[src/rtl/idct_mul_pkg.sv]
// Shared types, codes and sizing for the IDCT multiplier sequencer.
// Optional approximate-path control via macro MUL_CTRL_APX_EN.
package idct_mul_pkg;

  localparam int BLK_LEN_DEF = 64;
  localparam int DP_W_DEF    = 26;
  localparam int B_W_OFF     = 11;
  localparam int P_W         = 32;
  localparam int ST_W        = 3;
  localparam int CNT0_W      = 9;
  localparam int TAG_DEPTH   = 3;
  localparam int DRAIN_CYC   = TAG_DEPTH;

  typedef enum logic [ST_W-1:0] {
    ST_IDLE    = 3'b000,
    ST_PRIME   = 3'b001,
    ST_PASS_LO = 3'b010,
    ST_PASS_HI = 3'b011,
    ST_DRAIN   = 3'b100
  } state_e;

  typedef struct packed {
    logic in_rdy;
    logic acc_sel;
    logic rapx;
  } ctl_t;

  // Control outputs are loaded together with the state so they align with state_in_to_wrapper.
  function automatic ctl_t ctl_for(state_e s);
    ctl_t c;
    c.in_rdy = (s == ST_PRIME);
`ifdef MUL_CTRL_APX_EN
    c.acc_sel = (s != ST_PASS_LO);
    c.rapx    = (s == ST_PASS_HI);
`else
    c.acc_sel = 1'b1;
    c.rapx    = 1'b0;
`endif
    return c;
  endfunction

  function automatic logic is_pass(state_e s);
    return (s == ST_PASS_LO) || (s == ST_PASS_HI);
  endfunction

endpackage

[src/rtl/idct_mul_opbuf.sv]
// Operand-pair buffer: one write port, one registered read port whose output
// register clears to zero when no read is requested.
module idct_mul_opbuf #(
  parameter int DEPTH = 64,
  parameter int WIDTH = 41
) (
  input  logic                     i_clk,
  input  logic                     i_rst_n,
  input  logic                     i_wr_en,
  input  logic [$clog2(DEPTH)-1:0] i_wr_addr,
  input  logic [WIDTH-1:0]         i_wr_dat,
  input  logic                     i_rd_en,
  input  logic [$clog2(DEPTH)-1:0] i_rd_addr,
  output logic [WIDTH-1:0]         o_rd_dat
);

  logic [WIDTH-1:0] r_mem [DEPTH];
  logic [WIDTH-1:0] r_rd_dat;

  always_ff @(posedge i_clk) begin
    if (i_wr_en) begin
      r_mem[i_wr_addr] <= i_wr_dat;
    end
  end

  always_ff @(posedge i_clk or negedge i_rst_n) begin
    if (!i_rst_n) begin
      r_rd_dat <= '0;
    end else if (i_rd_en) begin
      r_rd_dat <= r_mem[i_rd_addr];
    end else begin
      r_rd_dat <= '0;
    end
  end

  assign o_rd_dat = r_rd_dat;

endmodule

[src/rtl/idct_mul_seq_ctrl.sv]
// Sequencer feeding a block of operand pairs twice (LO/HI pass) through a multiplier wrapper;
// results emerge 3 cycles after operand presentation with no backpressure. Macro: MUL_CTRL_APX_EN.
module idct_mul_seq_ctrl
  import idct_mul_pkg::*;
#(
  parameter int DATA_PATH_BITWIDTH = DP_W_DEF,
  parameter int BLK_LEN            = BLK_LEN_DEF
) (
  input  logic                                    clk,
  input  logic                                    rstN,
  input  logic                                    start,
  input  logic                                    in_valid,
  output logic                                    in_ready,
  input  logic [DATA_PATH_BITWIDTH-1:0]           in_a,
  input  logic [DATA_PATH_BITWIDTH-B_W_OFF-1:0]   in_b,
  output logic [DATA_PATH_BITWIDTH-1:0]           A_in_to_wrapper,
  output logic [DATA_PATH_BITWIDTH-B_W_OFF-1:0]   B_in_to_wrapper,
  output logic [ST_W-1:0]                         state_in_to_wrapper,
  output logic [CNT0_W-1:0]                       count0,
  output logic                                    acc__sel,
  output logic                                    racc,
  output logic                                    rapx,
  input  logic [ST_W-1:0]                         state_out_of_wrapper,
  input  logic [P_W-1:0]                          P,
  output logic                                    res_valid,
  output logic [$clog2(BLK_LEN)-1:0]              res_idx,
  output logic                                    res_pass,
  output logic [P_W-1:0]                          res_data,
  output logic                                    done
);

  localparam int A_W   = DATA_PATH_BITWIDTH;
  localparam int B_W   = DATA_PATH_BITWIDTH - B_W_OFF;
  localparam int IDX_W = $clog2(BLK_LEN);
  localparam logic [IDX_W-1:0] LAST_IDX   = IDX_W'(BLK_LEN - 1);
  localparam logic [1:0]       DRAIN_LAST = 2'(DRAIN_CYC - 1);

  typedef struct packed {
    logic             vld;
    logic [IDX_W-1:0] idx;
    logic             pass;
  } tag_t;

  state_e             r_state;
  state_e             r_state_d;
  ctl_t               r_ctl;
  logic [IDX_W-1:0]   r_cnt;
  logic [1:0]         r_drain_cnt;
  logic               r_done;
  logic               r_racc;
  logic [CNT0_W-1:0]  r_count0;
  tag_t               r_pres;
  tag_t               r_tag [TAG_DEPTH];
  logic [P_W-1:0]     r_p;

  logic               w_accept;
  logic               w_desync;
  logic               w_rd_en;
  logic [A_W+B_W-1:0] w_rd_dat;

  assign w_accept = r_ctl.in_rdy & in_valid;
  // The wrapper echoes last cycle's state; any other value means it lost sync with us.
  assign w_desync = is_pass(r_state_d) && (state_out_of_wrapper != r_state_d);
  assign w_rd_en  = is_pass(r_state) && !w_desync;

  idct_mul_opbuf #(
    .DEPTH (BLK_LEN),
    .WIDTH (A_W + B_W)
  ) u_opbuf (
    .i_clk     (clk),
    .i_rst_n   (rstN),
    .i_wr_en   (w_accept),
    .i_wr_addr (r_cnt),
    .i_wr_dat  ({in_a, in_b}),
    .i_rd_en   (w_rd_en),
    .i_rd_addr (r_cnt),
    .o_rd_dat  (w_rd_dat)
  );

  always_ff @(posedge clk or negedge rstN) begin
    if (!rstN) begin
      r_state     <= ST_IDLE;
      r_ctl       <= ctl_for(ST_IDLE);
      r_cnt       <= '0;
      r_drain_cnt <= '0;
      r_done      <= 1'b0;
    end else begin
      r_done <= 1'b0;
      if (w_desync) begin
        r_state     <= ST_IDLE;
        r_ctl       <= ctl_for(ST_IDLE);
        r_cnt       <= '0;
        r_drain_cnt <= '0;
      end else begin
        case (r_state)
          ST_IDLE: begin
            if (start) begin
              r_state <= ST_PRIME;
              r_ctl   <= ctl_for(ST_PRIME);
              r_cnt   <= '0;
            end
          end
          ST_PRIME: begin
            if (w_accept) begin
              if (r_cnt == LAST_IDX) begin
                r_cnt   <= '0;
                r_state <= ST_PASS_LO;
                r_ctl   <= ctl_for(ST_PASS_LO);
              end else begin
                r_cnt <= r_cnt + 1'b1;
              end
            end
          end
          ST_PASS_LO: begin
            if (r_cnt == LAST_IDX) begin
              r_cnt   <= '0;
              r_state <= ST_PASS_HI;
              r_ctl   <= ctl_for(ST_PASS_HI);
            end else begin
              r_cnt <= r_cnt + 1'b1;
            end
          end
          ST_PASS_HI: begin
            if (r_cnt == LAST_IDX) begin
              r_cnt       <= '0;
              r_drain_cnt <= '0;
              r_state     <= ST_DRAIN;
              r_ctl       <= ctl_for(ST_DRAIN);
            end else begin
              r_cnt <= r_cnt + 1'b1;
            end
          end
          ST_DRAIN: begin
            // done lands with the last result, which leaves the tag pipe as we return to IDLE.
            if (r_drain_cnt == DRAIN_LAST) begin
              r_drain_cnt <= '0;
              r_done      <= 1'b1;
              r_state     <= ST_IDLE;
              r_ctl       <= ctl_for(ST_IDLE);
            end else begin
              r_drain_cnt <= r_drain_cnt + 1'b1;
            end
          end
          default: begin
            r_state <= ST_IDLE;
            r_ctl   <= ctl_for(ST_IDLE);
            r_cnt   <= '0;
          end
        endcase
      end
    end
  end

  always_ff @(posedge clk or negedge rstN) begin
    if (!rstN) begin
      r_state_d <= ST_IDLE;
      r_count0  <= '0;
      r_racc    <= 1'b1;
      r_p       <= '0;
      r_pres    <= '0;
      for (int i = 0; i < TAG_DEPTH; i++) begin
        r_tag[i] <= '0;
      end
    end else begin
      r_racc    <= 1'b0;
      r_state_d <= w_desync ? ST_IDLE : r_state;
      r_count0  <= CNT0_W'(r_cnt);
      r_p       <= P;
      if (w_desync) begin
        r_pres <= '0;
        for (int i = 0; i < TAG_DEPTH; i++) begin
          r_tag[i] <= '0;
        end
      end else begin
        r_pres.vld  <= w_rd_en;
        r_pres.idx  <= r_cnt;
        r_pres.pass <= (r_state == ST_PASS_HI);
        r_tag[0]    <= r_pres;
        for (int i = 1; i < TAG_DEPTH; i++) begin
          r_tag[i] <= r_tag[i-1];
        end
      end
    end
  end

  assign in_ready            = r_ctl.in_rdy;
  assign acc__sel            = r_ctl.acc_sel;
  assign rapx                = r_ctl.rapx;
  assign racc                = r_racc;
  assign state_in_to_wrapper = r_state;
  assign count0              = r_count0;
  assign A_in_to_wrapper     = w_rd_dat[A_W+B_W-1:B_W];
  assign B_in_to_wrapper     = w_rd_dat[B_W-1:0];
  assign res_valid           = r_tag[TAG_DEPTH-1].vld;
  assign res_idx             = r_tag[TAG_DEPTH-1].idx;
  assign res_pass            = r_tag[TAG_DEPTH-1].pass;
  assign res_data            = r_p;
  assign done                = r_done;

endmodule
[config.mk]
export PLATFORM = ihp-sg13g2
export DESIGN_NAME = idct_mul_seq_ctrl
export DESIGN_NICKNAME = d
export VERILOG_FILES = /design/src/rtl/idct_mul_pkg.sv /design/src/rtl/idct_mul_opbuf.sv /design/src/rtl/idct_mul_seq_ctrl.sv
export SDC_FILE = /design/constraint.sdc
export NUM_CORES = 2
export LEC_CHECK = 0
export BUFFER_PORTS_ARGS = -buffer_cell sg13g2_buf_2
export CAP_MARGIN = 25
export CORE_ASPECT_RATIO = 1.25
export CORE_MARGIN = 20
export CORE_UTILIZATION = 60
export CTS_BUF_LIST = sg13g2_buf_8 sg13g2_buf_16
export DETAILED_ROUTE_END_ITERATION = 16
export PLACE_DENSITY = 0.88
export SLEW_MARGIN = 20
export SYNTH_ARGS = -nofsm -noshare
export SYNTH_HDL_FRONTEND = slang
export SYNTH_SLANG_ARGS = --single-unit
[constraint.sdc]
create_clock -name clk -period 2 [get_ports clk]
set_clock_uncertainty 0.05 [all_clocks]
set_input_delay 0.1 -clock clk [delete_from_list [all_inputs] [get_ports clk]]
set_output_delay 0.1 -clock clk [all_outputs]
set_load 0.1 [all_outputs]
* Word level (Yosys, flattened, before mapping)
Memory sizes are Yosys's and may differ from the RTL's.
Cells that the tools add are included.
** Storage, ports and cells
- Logic and storage cells :: 88
- Output and inout port bits :: 98
- Register bits after elaboration :: 130
- Bits in writable memories :: 2624
- Bits of input ports :: 80
- Memories kept :: 1
** Operators by class
- Equal/unequal tests :: 16
- Muxes and demuxes :: 32
- Reduce and logical (&&, ||, !) cells :: 12
- Add/subtract/negate cells :: 2
- Bitwise gates (word level) :: 1
** Memories
- u_opbuf.r_mem :: words 64, width 41, read ports 1, clocked after memory_dff 0, write ports 1, line idct_mul_opbuf.sv:17 : logic [WIDTH-1:0] r_mem [DEPTH];
** Operator list (number)
- 41-bit two-way mux :: 1
- 3-bit two-way mux :: 13
- 24-bit two-way mux :: 1
- 6-bit two-way mux :: 4
- 6-bit one-hot mux with 4 select lines :: 1
- 3-bit one-hot mux with 5 select lines :: 1
- 3-bit by 2-bit == test with 1-bit output, second input constant :: 4
- 3-bit one-hot mux with 4 select lines :: 1
- 3-bit by 2-bit inequality test with 1-bit output, second input constant :: 3
- 3-bit inequality test, second input constant :: 3
- 8-bit two-way mux :: 1
- 6-bit by 1-bit adder with 6-bit output, second input constant :: 1
- 6-bit == test, second input constant :: 1
- 2-bit two-way mux :: 3
- 3-bit AND reduction :: 2
- 6-bit AND reduction :: 1
- 1-bit two-way mux :: 5
- 2-bit one-hot mux with 2 select lines :: 1
- 3-bit by 1-bit == test with 1-bit output, second input constant :: 1
- 3-bit == test, second input constant :: 1
- 3-bit logical NOT :: 1
- 3-bit inequality test :: 1
- 3-bit nonzero test :: 1
- 2-bit by 1-bit adder with 2-bit output, second input constant :: 1
- 8 further kinds :: 10

* Depth between registers and ports, before layout
- Depth after elaboration :: 6
- Depth in mapped cells :: 11
- Depth with buffers taken out :: 6

* Modules after synthesis
From an unflattened synthesis, not the netlist that was laid out.
** Unflattened totals
- Cells, all modules :: 7903
- Area total of the unflattened synthesis :: 234211.9 um^2
** Modules (own cells, without submodules)
- idct_mul_opbuf :: cells an instance 7688, times used 1, area an instance 228812.3 um^2
- idct_mul_seq_ctrl :: cells an instance 215, times used 1, area an instance 5399.6 um^2

* Worst setup path after synthesis
OpenSTA, ideal clock, no wires.
- Path type :: register to register
- From :: register r_state[0], in the netlist state_in_to_wrapper[0]
- To :: register r_cnt[3]
- Period minus slack after synthesis :: 1.604 ns
- Required time :: 1.828 ns
- Setup slack :: 0.396 ns
- Arrival time :: 1.431 ns
- Cell stages (with the launch flop) :: 11
- Path buffers :: 4
- Cells stage by stage :: dfrbpq_1 -> buf_4 -> nor2b_1 -> a22oi_1 -> nor3_1 -> buf_4 -> or2_1 -> buf_8 -> or3_1 -> buf_4 -> o21ai_1
** Between the ends
- Longest elaborated chain between the ends :: 4
- Elaborated cells on any way between the ends :: 12
- Classes of those cells :: 7 x eq/ne; 2 x mux; 3 x reduce/logical
** Ends and longest elaborated chain
- from (decl) :: line idct_mul_seq_ctrl.sv:44 : state_e r_state;
- from (signal assigned) :: line idct_mul_seq_ctrl.sv:82 : r_state <= ST_IDLE;
- from (signal assigned) :: line idct_mul_seq_ctrl.sv:90 : r_state <= ST_IDLE;
- from (signal assigned) :: line idct_mul_seq_ctrl.sv:98 : r_state <= ST_PRIME;
- 3-bit by 2-bit == test with 1-bit output :: line idct_mul_seq_ctrl.sv:95 : case (r_state)
- 2-bit OR reduction (no source line)
- 6-bit one-hot mux with 4 select lines :: line idct_mul_seq_ctrl.sv:95
- 6-bit two-way mux :: line idct_mul_seq_ctrl.sv:89 : if (w_desync) begin
- to (signal assigned) :: line idct_mul_seq_ctrl.sv:110 : r_cnt <= r_cnt + 1'b1;
- to (signal assigned) :: line idct_mul_seq_ctrl.sv:120 : r_cnt <= r_cnt + 1'b1;
- to (signal assigned) :: line idct_mul_seq_ctrl.sv:130 : r_cnt <= r_cnt + 1'b1;
- to (decl) :: line idct_mul_seq_ctrl.sv:47 : logic [IDX_W-1:0] r_cnt;
Parallel ways exist; a longest one is shown, timed or not.
A chain may end at the register's enable or synchronous reset.

* Final worst setup path
- From :: register r_cnt[2]
- To :: register u_opbuf.r_rd_dat[23], in the netlist u_opbuf.o_rd_dat[23]
** Between the ends
- Longest elaborated chain between the ends :: 2
** Ends and longest elaborated chain
- memory read 64 x 41 bit
- 41-bit two-way mux :: line idct_mul_opbuf.sv:29 : end else if (i_rd_en) begin
- to (signal assigned) :: line idct_mul_opbuf.sv:30 : r_rd_dat <= r_mem[i_rd_addr];
- to (decl) :: line idct_mul_opbuf.sv:18 : logic [WIDTH-1:0] r_rd_dat;
Every way passes these cells.

==> qor.yml <==
outcome: "finished with violations"
violations: "max-fanout violations, negative setup slack"
max_freq_ghz: 0.4734
post-route-drc-count: 0
yosysWarnings: 1
instances_no_fill: 12510
syn_inst: 8532
worst_setup_path_end_kind: "flop"
cts_buffer_depth: 4
synth_area_per_cell_um2: 27.56
p_seq_share_pct: 50.4
worst_path_most_repeated_cell: "buf_8"
yosys_register_bits: 2752
leakagePower_nw: 9313
finalWorstSetupSlack_ns: -0.1124
drv_fanout: 2
power.density_nw_per_um2: 566.7
worst_ep_required_time_ns: 2.30
synthDistinctLibCells: 39
min_path_cells: 3
setup.worst_path.class: "reg -> reg"
path_cells: "buf_8 -> buf_4 -> nor2_1 -> buf_8 -> buf_1 -> a22oi_1 -> a21oi_2 -> nor3_1 -> a21oi_1"
drive_above_1_share_pct: 12.33
comb_power_share_pct: 17.3
slew_viol_final: 0
critPathSlowestCell: "a22oi_1"
timing.rr.start: "r_cnt[2]"
synth_top_area_cell: "dfrbpq_1"
grt_max_degree: 17
core_area_um2: 389300
via_count: 94630
min_to: "u_opbuf.r_mem[50][22]"
drtIter0Drc: 10940
grt_antenna_before_repair: 14
ctsRootBufferMaster: "buf_16"
yosys.area.top_type_share_pct: 57.34
gp_congestion: 0.5376
ff2ff_setup_slack_ns: -0.11
overflow: 0
path_clk_slew_ns: 0.03
die_h_um: 739.9
rr_endpoint: "u_opbuf.o_rd_dat[23]"
fin_crit_sh_pct: 105.6
worst_r2r_path_depth: 9
crit_arrival_ns: 2.41
hold_violations: 0
dpl.hpwl_mm: 434.3
maxCapViolCount: 0
min_period_ns: 2.112
htreeDepth: 6
switching_share_pct: 20.59
tns_ns: -1.039
setup_viol: 45
clk-insertion-delay-late_ns: 0.48
p_int_w: 0.1273
yosys_most_used_dff: "dfrbpq_1"
rsz0062_at_grt: "yes"
min_from: "in_a[7]"
grt_pass1_wl_mm: 889.3
io_pins: 178
grt_usage_pct: 18.12
peakVddDrop_uv: 17630
firstDrtPassIters: 5
startpoint_type: "flop"
crit_fanout: 8
cts.sinks: 2752
hold_path.class: "in -> reg"
viasPerCell: 7.566
syn-cell-area_um2: 235100
startpoint: "r_cnt[2]"
cts_tree: "done"
p_clk_share_pct: 32.4
wl_per_cell_um: 53.50
seq_area_frac_synth_pct: 57.34
port_buffers: 172
hold-worst-slack_ns: 0.2016
power.switching_w: 0.03299
first_global_vias: 90740
dp_cells: 11920
max_stage_delay_ns: 0.36
die-area_um2: 443900
nWellTaps: 0
synth_area_leaders: "dfrbpq_1 57%, mux2_1 23%, mux4_1 7.6%"
drt-total-wl_mm: 669.2
drtAntennaViolNets: 0
worst_pin_slew_ns: 0.5766
start_util_pct: 60.40
die_x_um: 599.9
rows: 184
area_delta_synth_final_pct: 20.28
cts_buffers: 425
max_slew_margin_pct: 77.00
layout.nets: 12540
[power groups by stage]
stage / Sequential (W) / Clock [W] / Combinational (W)
5_1_grt: 0.0809 / 0.0530 / 0.0282
2_1_floorplan: 0.0816 / 0 / 0.0196
3_5_place_dp: 0.0811 / 0 / 0.0256
3_3_place_gp: 0.0809 / 0 / 0.0252
4_1_cts: 0.0806 / 0.0507 / 0.0263
6_report: 0.0807 / 0.0519 / 0.0277
[stage by stage]
step           util, %  instance area [um2]  total power (W)  setup WS [ns]
6_report         72.65               282800           0.1603        -0.1124
5_1_grt          72.64               282800           0.1621        -0.1367
4_1_cts          72.52               282300           0.1576      -0.002938
3_5_place_dp     66.60               259200           0.1067        -0.5573
3_3_place_gp     66.59               259200           0.1061        -0.1196
2_1_floorplan        -               254200           0.1012         0.3963
[cells in the mapped netlist (2+ instances only)]
cell type and number:
nor3_2 4, nand4_1 14, and4_1 15, or3_1 3, nand2_1 144, a221oi_1 48, mux2_1 2997, o21ai_1 152
and3_1 11, nor2_1 141, and2_1 73, buf_16 17, or2_1 16, nor2b_1 34, buf_8 390, nor2_2 5
buf_4 181, xnor2_1 2, nand3b_1 4, dfrbpq_1 2752, a21oi_1 144, nor4_1 7, buf_2 72, mux4_1 469
nand3_1 79, inv_1 12, a21o_1 10, nor3_1 21, nand2b_1 114, a22oi_1 243, buf_1 350
[logic make-up (layout without fill, tap and decap cells)]
| group | count (synthesis) | after routing | synth area share, % |
|---|---|---|---|
| buffers and inverters | 1023 | 2365 | 6.747 |
| multiplexers | 3466 | 3466 | 30.73 |
| flip-flops | 2752 | 2752 | 57.34 |
| XOR/XNOR | 2 | 2 | 0.01235 |
| other | 2 | 2636 | 0.006174 |
| AO/OA/AOI/OAI | 598 | 598 | 2.620 |
| AND/OR/NAND/NOR | 689 | 689 | 2.544 |
[registers in the layout, summed over array words and instances (netlist names)]
register,cells
r_pres,8
in_ready,1
r_state_d,3
res_valid,1
u_opbuf.r_mem,2624
res_data,32
count0,6
res_pass,1
r_tag,16
res_idx,6
state_in_to_wrapper,3
racc,1
u_opbuf.o_rd_dat,41
done,1
r_drain_cnt,2
r_cnt,6
[what timing repair did]
item / in CTS / in global routing
gates resized for setup: 38 / 94
pin swaps: 6 / 20
setup buffers: 0 / 9
hold buffers: 111 / 0
setup endpoints to repair: 2336 / 843
hold endpoints to repair: 1016 / 0
[routing by layer]
layer | wire [um] | up-vias | part of all wire [%] | track usage, %
Metal5 | 4299 | - | 0.64 | 0.2119
Metal4 | 92040 | 379 | 14 | 4.928
Metal3 | 261500 | 8192 | 39 | 25.79
Metal2 | 311400 | 47010 | 47 | 43.73
Metal1 | - | 39050 | - | -
[worst max-delay path: cells and delay by family, from the launching register on]
| family | cells | cell delay, ns |
|---|---|---|
| and+or+nand+nor | 2 | 0.27 |
| DFF | 1 | 0.23 |
| AOI/OAI and AO/OA | 3 | 0.69 |
| buffers and inverters | 4 | 0.74 |
[worst max path at each step]
| stage | to | slack, ns |
|---|---|---|
| 3_3_place_gp | u_opbuf.o_rd_dat[23] | -0.12 |
| 2_1_floorplan | r_cnt[3] | 0.40 |
| 6_report | u_opbuf.o_rd_dat[23] | -0.11 |
| 4_1_cts | u_opbuf.r_mem[1][20] | -0.003 |
| 3_5_place_dp | u_opbuf.o_rd_dat[23] | -0.56 |
| 5_1_grt | u_opbuf.o_rd_dat[27] | -0.14 |
[final cells by class]
class	instances	area (um2)
antenna	6	32.66
timing repair buffer	1887	23040
inverter	13	72.58
clock buffer	465	21090
sequential	2752	134800
multi-input combinational	4755	84660
fill	13160	106500
tie	2630	19090
[cells in the final DEF (no fill, tap or decap), drive strengths merged, types with 4 or more instances in the layout]
| cell type | Yosys | final |
|---|---|---|
| nand3 | 79 | 79 |
| dfrbpq | 2752 | 2752 |
| nor2b | 35 | 35 |
| inv | 13 | 13 |
| nand2b | 114 | 114 |
| dlygate4sd3 | 0 | 111 |
| tielo | 1 | 4 |
| and4 | 15 | 15 |
| nand4 | 14 | 14 |
| o21ai | 152 | 152 |
| tiehi | 1 | 2626 |
| a22oi | 243 | 243 |
| or2 | 16 | 16 |
| nor3 | 25 | 25 |
| a21o | 10 | 10 |
| nor4 | 8 | 8 |
| buf | 1010 | 2241 |
| nand3b | 4 | 4 |
| mux4 | 469 | 469 |
| and3 | 11 | 11 |
| and2 | 73 | 73 |
| antennanp | 0 | 6 |
| nand2 | 145 | 145 |
| nor2 | 146 | 146 |
| mux2 | 2997 | 2997 |
| a221oi | 48 | 48 |
| a21oi | 145 | 145 |
Power figures use the tool's default switching activity.
